===== src/rtl/adder_rr_arbiter.sv =====
// Shared registered adder fronted by a round-robin arbiter over N_REQ
// requesters, with a one-entry valid/ready result slot.

package my_package;
  parameter int my_width = 8;
endpackage

module adder_rr_arbiter #(
  parameter int N_REQ = 4,
  parameter int WIDTH = my_package::my_width,
  parameter int ID_W  = (N_REQ > 1) ? $clog2(N_REQ) : 1
) (
  input  logic                   clock,
  input  logic                   reset,
  input  logic [N_REQ-1:0]       req_valid,
  output logic [N_REQ-1:0]       req_ready,
  input  logic [N_REQ*WIDTH-1:0] req_a,
  input  logic [N_REQ*WIDTH-1:0] req_b,
  output logic                   rsp_valid,
  input  logic                   rsp_ready,
  output logic [WIDTH:0]         rsp_data,
  output logic [ID_W-1:0]        rsp_id,
  output logic                   busy
);

  logic [ID_W-1:0]  ptr;
  logic [ID_W-1:0]  grant;
  logic [ID_W-1:0]  cand;
  logic             found;
  logic             accept;
  logic             transfer;
  logic [WIDTH-1:0] a_arr [N_REQ];
  logic [WIDTH-1:0] b_arr [N_REQ];

  // Unpack the flat operand buses into per-requester arrays.
  always_comb begin
    for (int unsigned k = 0; k < N_REQ; k++) begin
      a_arr[k] = req_a[k*WIDTH +: WIDTH];
      b_arr[k] = req_b[k*WIDTH +: WIDTH];
    end
  end

  // Round-robin search: first valid requester at or after ptr, wrapping.
  always_comb begin
    found = 1'b0;
    grant = '0;
    cand  = '0;
    for (int unsigned k = 0; k < N_REQ; k++) begin
      cand = ID_W'((32'(ptr) + k) % 32'(N_REQ));
      if (!found && req_valid[cand]) begin
        found = 1'b1;
        grant = cand;
      end
    end
  end

  assign accept   = !rsp_valid || rsp_ready;
  assign transfer = !reset && accept && found;
  assign busy     = rsp_valid || (|req_valid);

  // One-hot ready to the granted requester only when the slot can take a result.
  always_comb begin
    req_ready = '0;
    if (transfer) req_ready[grant] = 1'b1;
  end

  // Result slot and pointer; pointer moves only on a transfer.
  always_ff @(posedge clock) begin
    if (reset) begin
      rsp_valid <= 1'b0;
      rsp_data  <= '0;
      rsp_id    <= '0;
      ptr       <= '0;
    end else if (transfer) begin
      rsp_valid <= 1'b1;
      rsp_data  <= {1'b0, a_arr[grant]} + {1'b0, b_arr[grant]};
      rsp_id    <= grant;
      ptr       <= (grant == ID_W'(N_REQ - 1)) ? '0 : grant + ID_W'(1);
    end else if (rsp_ready) begin
      rsp_valid <= 1'b0;
    end
  end

endmodule


===== config.mk =====
export PLATFORM = ihp-sg13g2
export DESIGN_NAME = adder_rr_arbiter
export DESIGN_NICKNAME = d
export VERILOG_FILES = /design/src/rtl/adder_rr_arbiter.sv
export SDC_FILE = /design/constraint.sdc
export NUM_CORES = 1
export LEC_CHECK = 0
export BUFFER_PORTS_ARGS = -buffer_cell sg13g2_buf_2
export CORE_MARGIN = 22
export CORE_UTILIZATION = 38
export CTS_BUF_LIST = sg13g2_buf_8
export DETAILED_ROUTE_END_ITERATION = 16
export GPL_ROUTABILITY_DRIVEN = 1
export PLACE_DENSITY = 0.69
export RECOVER_POWER = 50
export SLEW_MARGIN = 5
export SYNTH_ARGS = -nofsm -noshare
export SYNTH_HDL_FRONTEND = slang
export SYNTH_SLANG_ARGS = --single-unit

===== constraint.sdc =====
create_clock -name clock -period 2 [get_ports clock]
set_input_delay 0.1 -clock clock [delete_from_list [all_inputs] [get_ports clock]]
set_output_delay 0.1 -clock clock [all_outputs]
set_load 0.01 [all_outputs]

==> results of run 1 <==
-- metal layers --
layer	global-route usage, %	vias up	part of all wire, %
Metal1	-	754	-
Metal2	15.3	574	56
Metal3	8.79	17	43
Metal4	0	0	1.0
Metal5	0	-	0
-- where the power goes --
part	switching (W)	total, W	internal, W
Sequential	0.0000218	0.000493	0.000471
Clock	0.0000690	0.000180	0.000111
Combinational	0.000213	0.000455	0.000241
Total	0.000304	0.00113	0.000823
-- worst max-delay path by stage --
| stage | to | slack, ps |
|---|---|---|
| after floorplan | rsp_data[5]$_SDFFE_PP0P_ | 320 |
| after global placement | rsp_data[6]$_SDFFE_PP0P_ | 170 |
| after detailed placement | rsp_data[6]$_SDFFE_PP0P_ | 110 |
| after CTS | rsp_data[6]$_SDFFE_PP0P_ | 100 |
| after global routing | rsp_data[6]$_SDFFE_PP0P_ | 7 |
| final | rsp_data[6]$_SDFFE_PP0P_ | 150 |
-- logic make-up after synthesis --
family,count (synthesis)
flops,14
buf+inv,13
mux,17
simple gates,57
other cells,1
xor+xnor,15
compound gates,27
-- layout make-up --
class | instances | area share, %
multi-input combinational | 116 | 47.6
clock buffer | 3 | 2.11
sequential | 14 | 20.5
timing repair buffer | 100 | 26.0
inverter | 5 | 0.813
tie | 14 | 3.04
-- cells in the final DEF, fill, tap and decap left out, types with 2 or more instances in the layout --
cell,n
tiehi,14
inv_1,5
nand2b_1,5
xnor2_1,10
nor3_1,8
or2_1,3
buf_8,3
mux4_1,16
nand3_1,9
nand2_1,12
buf_2,75
xor2_1,5
a221oi_1,2
nor2b_1,3
buf_1,24
nor2_1,13
o21ai_1,13
dfrbpq_1,14
a21oi_1,10
-- repair_timing --
| item | in CTS | in global routing |
|---|---|---|
| setup endpoints to repair | 0 | 4 |
| hold buffers | 0 | 0 |
| hold endpoints to repair | 0 | 0 |
| gates resized for setup | 0 | 2 |
-- stage by stage --
stage / hold WS (ps) / worst slack [ps] / area (µm²)
floorplan: 153 / 317 / 2520
global placement: 270 / 173 / 3290
detailed placement: 273 / 114 / 3290
CTS: 128 / 99.4 / 3370
global route: 134 / 6.97 / 3350
finish: 133 / 151 / 3350
-- worst register-to-register path: stages, from the launching register on --
cell	delay, ps
dfrbpq_1	230
mux2_1	180
a221oi_1	170
buf_4	200
mux4_1	290
a22oi_1	140
nor3_2	80
o21ai_1	140
nand2_1	90
xnor2_1	100
o21ai_1	90
-- sequential cells by signal, indices dropped and copies added, names as in the netlist --
signal     cells
ptr            2
rsp_data       9
rsp_id         2
rsp_valid      1
==> results.yml, run 1 <==
clocking:
  cts_max_path_buffers: 2
  cts_tree: "built"
  cts_post_setup_buffers_inserted: 0
  numCtsBuffers: 3
  clkTransAtPathRegs_ps: 30
  cts-root-buf: "buf_8"
  h-tree-depth: 1
  insertion_delay_ps: 130
  cts.sinks: 14
sta:
  rsz0062_at_grt: "false"
  tns_ps: 0
  hold_viol: 0
  report.final.slew_viol_count: 0
  finalClockSkew_ps: 3.93
  fin_crit_ps: 1850
  tightest_slew_ps: 334
  fanout_violations: 0
  slew_headroom_pct: 86.7
  setup_violations: 0
  fin_crit_sh_pct: 92.4
  fmax_mhz: 541
critical_path:
  r2r_end: "rsp_data[6]$_SDFFE_PP0P_"
  crit_buf_inv: 1
  slowest_delay_ps: 280
  crit_start: "ptr[1]$_SDFFE_PP0P_"
  cp.arrival_ps: 1850
  cp_data_required_time_ps: 2000
  cpMostUsedCell: "o21ai_1"
  crit_path_end_kind: "flip-flop"
  startpoint_type: "flip-flop"
  cp_top_family: "compound AO/OA/AOI/OAI gates"
  reg2regPathDepth: 10
  critPathKind: "reg2reg"
  worst-path-stages: 10
  slowest_stage: "mux4_1"
  cp_max_fo: 8
  regToRegStartpoint: "ptr[1]$_SDFFE_PP0P_"
  crit_chain: "mux2_1 -> a221oi_1 -> buf_4 -> mux4_1 -> a22oi_1 -> nor3_2 -> o21ai_1 -> nand2_1 -> xnor2_1 -> o21ai_1"
  r2r_slack_ps: 150
cells_and_area:
  area_growth_pct: 37.9
  seqCellArea_um2: 686
  multi_input_area_um2: 1590
  post-route-util_pct: 55.6
  nets: 325
  fin_cells: 252
  nFillCells: 372
  drive_above_1_share_pct: 32.1
  antenna_cells: 0
routing:
  wl_um: 6580
  wire_per_inst_um: 26.1
  vias: 1345
  drt-initial-drc-count: 57
  wl_metal3_um: 2820
  vias_per_cell: 5.34
  antenna_left: 0
  metal4_length_um: 67
  wl_metal2_um: 3690
  first_pass_iters: 4
  drc: 0
yosys:
  netlist_area_um2: 2430
  ys.warnings.count: 1
  yosysTopAreaCell: "dfrbpq_1"
  synth_compound_area_share_pct: 10.8
  synth_xor_area_share_pct: 8.97
  synth.most_common_cell: "mux4_1"
  synth-simple-area-share_pct: 20.0
  synth_comb_area_leader: "multiplexers"
  synth_ff_type: "dfrbpq_1"
  synth_top_area_share_pct: 28.3
  synth_area_leaders: "dfrbpq_1 (28%), mux4_1 (25%), xnor2_1 (6.0%)"
  syn_avg_cell_area_um2: 16.9
  ys_top_cells_by_count: "mux4_1 (16), dfrbpq_1 (14), nor2_1 (13), o21ai_1 (13), nand2_1 (12)"
  yosysUniqueCellTypes: 27
  synthCells: 144
  synth_mux_area_share_pct: 25.9
  ys_ff_latch: 14
  yosysSeqAreaShare_pct: 28.3
hold_path:
  min_to: "rsp_id[1]$_SDFFE_PP0P_"
  hold_path_startpoint: "reset"
  hp-class: "in2reg"
  whs_path_depth: 2
place:
  port_buffers: 87
  gp_congestion: 0.605
  dp_cells: 249
  dp_hpwl_um: 5900
die:
  die_h_um: 124
  pin_count: 88
  tap_cells: 0
  dieArea_um2: 15400
  core_um2: 6020
  start_util_pct: 40.3
  die_x_um: 124
  row_count: 20
global_routing:
  overflow: 0
  antenna_found_initial: 0
  grt_max_degree: 9
  track_usage_pct: 5.81
  grt_pass1_vias: 1463
  grt_pass1_wl_um: 9810
power_and_ir_drop:
  power.leakage_nw: 183
  finalPower_w: 0.00113
  p_per_area_nw_per_um2: 337
  peakVddDrop_mv: 1.96
run_status:
  outcome: "finished clean"
job:
  maxCapViolCount: 0
Note: power is estimated with default switching activity, not from simulation.
==> run 2, diff against run 1 <==
CORE_ASPECT_RATIO = 0.75   (was default)
==> run 2 against run 1 <==
Net effect: clock skew is 2.9 ps lower; sequential share of layout area is 0.13 points lower; critical path depth is 1 higher; first-iteration DRC count is 68% lower; final cell count is 0.40% higher; worst setup slack better by 32 ps; via count is 3.9% higher; count of clock-buffer cells in the layout stayed put; global-route usage is 0.13 points lower; clock power is 2% lower; maximum frequency is 1.8% higher; total power is 0.22% higher.
==> results.yml, run 2 (synthesized netlist as in run 1, its figures left out) <==
power_and_ir_drop:
  power.leakage_nw: 198
  peakVddDrop_mv: 5.24
  finalPower_w: 0.00113
  p_per_area_nw_per_um2: 335
critical_path:
  cp_data_required_time_ps: 2000
  critPathKind: "reg2reg"
  cp_max_fo: 8
  cp.arrival_ps: 1820
  crit_path_end_kind: "flip-flop"
  startpoint_type: "flip-flop"
cells_and_area:
  antenna_cells: 0
  design_area_um2: 3370
  most-common-layout-cells: "buf_2 (75), buf_1 (25), mux4_1 (16)"
  largest_reg_flops: 9
  post-route-util_pct: 53.7
  multi_input_area_um2: 1600
  drive_above_1_share_pct: 32.4
  seqCellArea_um2: 686
  nets: 326
  max_flop_register: "rsp_data"
  top_regs: "rsp_data (9), ptr (2), rsp_id (2)"
  area_growth_pct: 38.8
  final_common_cell: "buf_2"
  nFillCells: 376
routing:
  antenna_left: 0
  vias: 1397
  first_pass_iters: 4
  vias_per_cell: 5.52
  wl_um: 6450
  drc: 0
  drt-initial-drc-count: 18
  wire_per_inst_um: 25.5
clocking:
  cts-root-buf: "buf_8"
  hold_buffers: 0
  clkTransAtPathRegs_ps: 30
  insertion_delay_ps: 130
  numCtsBuffers: 3
  cts_max_path_buffers: 2
  cts_resized: 0
  cts.sinks: 14
  cts_tree: "built"
  cts_post_setup_buffers_inserted: 0
  h-tree-depth: 1
sta:
  tns_ps: 0
  fin_crit_ps: 1820
  setup_violations: 0
  rsz0062_at_grt: "false"
  fin_crit_sh_pct: 90.8
  finalClockSkew_ps: 0.983
  fmax_mhz: 550
  hold_viol: 0
  slew_headroom_pct: 87.2
  whs_ps: 136
  tightest_slew_ps: 322
  fanout_violations: 0
  report.final.slew_viol_count: 0
die:
  dieArea_um2: 15400
  row_count: 18
  die_x_um: 136
  die_h_um: 113
  start_util_pct: 38.7
  tap_cells: 0
  core_um2: 6270
  pin_count: 88
global_routing:
  grt_pass1_wl_um: 9630
  track_usage_pct: 5.69
  grt_pass1_vias: 1579
  use_metal3_pct: 10.8
  grt_max_degree: 9
  use_metal2_pct: 12.0
  top_usage_layer: "Metal2"
  overflow: 0
  grt_util_metal4_pct: 0
  antenna_found_initial: 0
place:
  place_area_um2: 3320
  gp_congestion: 0.614
  dp_hpwl_um: 5720
  port_buffers: 87
run_status:
  outcome: "finished clean"
job:
  maxCapViolCount: 0
hold_path:
  hp-class: "in2reg"
==> run 2: cell types whose count changed in the layout (fill, tap and decap cells not counted), sizes merged <==
cell,before,now
buf,103,104
==> run 2: path summary, 6_finish.rpt <==
| kind | from | to | slack (ps) | cells past startpoint |
|---|---|---|---|---|
| worst max register to register | ptr[1]$_SDFFE_PP0P_ | rsp_data[6]$_SDFFE_PP0P_ | 180 | 11 |
| worst max-delay path | ptr[1]$_SDFFE_PP0P_ | rsp_data[6]$_SDFFE_PP0P_ | 180 | 11 |
| worst min-delay path | reset | rsp_id[1]$_SDFFE_PP0P_ | 140 | 2 |
| worst min register to register | rsp_data[6]$_SDFFE_PP0P_ | rsp_data[6]$_SDFFE_PP0P_ | 290 | 2 |
==> run 2: per-layer routing <==
metal | up-vias | wire, µm
Metal1 | 758 | -
Metal2 | 631 | 2980
Metal3 | 8 | 3410
Metal4 | 0 | 53
Metal5 | - | 0
==> run 2: final cells by class <==
| type | count | share of cell area, % |
|---|---|---|
| timing repair buffer | 101 | 26.3 |
| inverter | 5 | 0.808 |
| tie | 14 | 3.02 |
| multi-input combinational | 116 | 47.4 |
| sequential | 14 | 20.4 |
| clock buffer | 3 | 2.10 |
==> run 2: power breakdown <==
group | internal [W] | switching (W)
Sequential | 0.000471 | 0.0000226
Combinational | 0.000244 | 0.000216
Clock | 0.000111 | 0.0000651
==> run 2: metrics by stage <==
stage,worst slack (ps),cells
after global placement,145,250
after global routing,39.9,253
after detailed placement,95.7,250
after floorplan,317,157
final,183,253
after CTS,78.9,253
==> run 2: critical path, cell delays in order, from the launching register on <==
cell      delay [ps]
dfrbpq_1         230
mux2_1           180
a221oi_1         190
buf_8            150
buf_2            150
mux4_1           290
nor2_1           100
nor3_1            60
o21ai_1           70
nand2_1           90
xnor2_1          100
o21ai_1           80
==> run 3, diff against run 2 <==
GPL_TIMING_DRIVEN = 0   (was default)
==> run 3 against run 2 <==
Net effect: first-iteration DRC count grew 110%; sequential share of layout area shrank 0.84 points; clock power is essentially flat; combinational power grew 9.6%; final cell count grew 3.6%; count of clock-buffer cells in the layout is the same; sequential power is essentially flat; critical path type unchanged; largest cell class unchanged.
==> results.yml, run 3 (synthesized netlist as in run 1, its figures left out) <==
place:
  dp_cells: 252
  gp_congestion: 0.611
  place_area_um2: 3370
  port_buffers: 87
  dp_hpwl_um: 6170
global_routing:
  grt_pass1_wl_um: 10500
  grt_max_degree: 9
  grt_pass1_vias: 1586
  overflow: 0
  track_usage_pct: 6.19
  antenna_found_initial: 0
power_and_ir_drop:
  swShare_pct: 27.2
  peakVddDrop_mv: 2.35
  power.leakage_nw: 193
  pwr-share-seq_pct: 42.1
  p_int_w: 0.000852
  p_per_area_nw_per_um2: 332
  p_comb_share_pct: 43.1
  pwr-share-clk_pct: 14.8
  p_switching_w: 0.000318
die:
  core_um2: 6270
  start_util_pct: 38.7
  pin_count: 88
  tap_cells: 0
  row_count: 18
  die_h_um: 113
  dieArea_um2: 15400
  die_x_um: 136
cells_and_area:
  post-route-util_pct: 56.2
  nets: 335
  max_flop_register: "rsp_data"
  fin_cells: 262
  final_common_cell: "buf_2"
  design_area_um2: 3520
  top_regs: "rsp_data (9), ptr (2), rsp_id (2)"
  most-common-layout-cells: "buf_2 (77), buf_1 (27), mux4_1 (16)"
  area_growth_pct: 45.1
  drive_above_1_share_pct: 35.5
  largest_reg_flops: 9
  antenna_cells: 0
sta:
  rsz0062_at_grt: "true"
  hold_viol: 0
  fmax_mhz: 526
  tns_ps: 0
  fin_crit_sh_pct: 95.0
  slew_headroom_pct: 87.1
  setup_violations: 0
  report.final.slew_viol_count: 0
  fanout_violations: 0
  fin_crit_ps: 1900
  tightest_slew_ps: 324
  finalClockSkew_ps: 0.589
critical_path:
  slowest_stage: "mux4_1"
  cp_data_required_time_ps: 2010
  slowest_delay_ps: 260
  startpoint_type: "flip-flop"
  cp_max_fo: 8
  cp.arrival_ps: 1910
  crit_path_end_kind: "flip-flop"
  critPathKind: "reg2reg"
  cpMostUsedCell: "a221oi_1"
  crit_chain: "mux2_1 -> a221oi_1 -> buf_4 -> buf_16 -> buf_8 -> mux4_1 -> a22oi_1 -> nor3_2 -> o21ai_1 -> a21oi_2 -> a221oi_1 -> nor3_1"
routing:
  wire_per_inst_um: 27.1
  wl_metal2_um: 3400
  wl_um: 7110
  vias_per_cell: 5.40
  antenna_left: 0
  first_pass_iters: 6
  metal4_length_um: 38
  drt-initial-drc-count: 37
  dr.max_layer_used: "Metal4"
  vias: 1415
  drc: 0
  wl_metal3_um: 3670
clocking:
  h-tree-depth: 1
  numCtsBuffers: 3
  cts.sinks: 14
  insertion_delay_ps: 130
  hold_buffers: 0
  cts-root-buf: "buf_8"
  cts_max_path_buffers: 2
  clkTransAtPathRegs_ps: 30
  cts_tree: "built"
hold_path:
  hp-class: "in2reg"
run_status:
  outcome: "finished clean"
job:
  maxCapViolCount: 0
run 3: changes by cell type in the layout (fill, tap and decap cells not counted), sizes merged:
cell / change
buf: +9
run 3: critical path, delay by kind of cell, from the launching register on:
family                 cells  cell delay [ps]
flip-flops                 1              210
AO/OA/AOI/OAI              5              690
multiplexers               2              430
buffers and inverters      3              320
AND/OR/NAND/NOR            2              150
run 3: per-layer routing:
layer | global-route usage [%] | vias to the layer above
Metal1 | - | 775
Metal2 | 13.0 | 628
Metal3 | 11.8 | 12
Metal4 | 0 | 0
Metal5 | 0 | -
run 3: repair_timing:
item / in CTS / in global routing
setup endpoints to repair: 8 / 4
gates resized for setup: 8 / 4
setup buffers: 1 / 6
pin swaps: 0 / 2
gates cloned: 0 / 0
run 3: area by class of cell:
class	count	area (µm²)
Fill cell	360	2750
Multi-Input combinational cell	116	1610
Timing Repair Buffer	102	907
Sequential cell	14	688
Buffer	8	114
Tie cell	14	102
Clock buffer	3	70.8
Inverter	5	27.2
run 3: stage by stage:
stage | worst slack [ps] | hold slack, ps | total power, W
floorplan | 317 | 153 | 0.000827
global placement | 144 | 273 | 0.000973
detailed placement | -385 | 276 | 0.000991
CTS | 14.2 | 140 | 0.00117
global route | -14.0 | 157 | 0.00123
finish | 100 | 144 | 0.00117
run 3: power by group through the flow:
stage                     sequential, W  combinational [W]  clock, W
after floorplan                0.000507           0.000320         0
after global placement         0.000495           0.000478         0
after detailed placement       0.000497           0.000494         0
after CTS                      0.000494           0.000501  0.000180
after global routing           0.000497           0.000549  0.000189
final                          0.000493           0.000504  0.000173
run 3: final timing paths:
check / depth (start not counted) / slack (ps) / end / startpoint
hold reg to reg: 2 / 280 / rsp_data[6]$_SDFFE_PP0P_ / rsp_data[6]$_SDFFE_PP0P_
setup / recovery: 12 / 100 / rsp_data[8]$_SDFFE_PP0P_ / ptr[1]$_SDFFE_PP0P_
setup reg to reg: 12 / 100 / rsp_data[8]$_SDFFE_PP0P_ / ptr[1]$_SDFFE_PP0P_
hold / removal: 2 / 140 / rsp_id[1]$_SDFFE_PP0P_ / reset
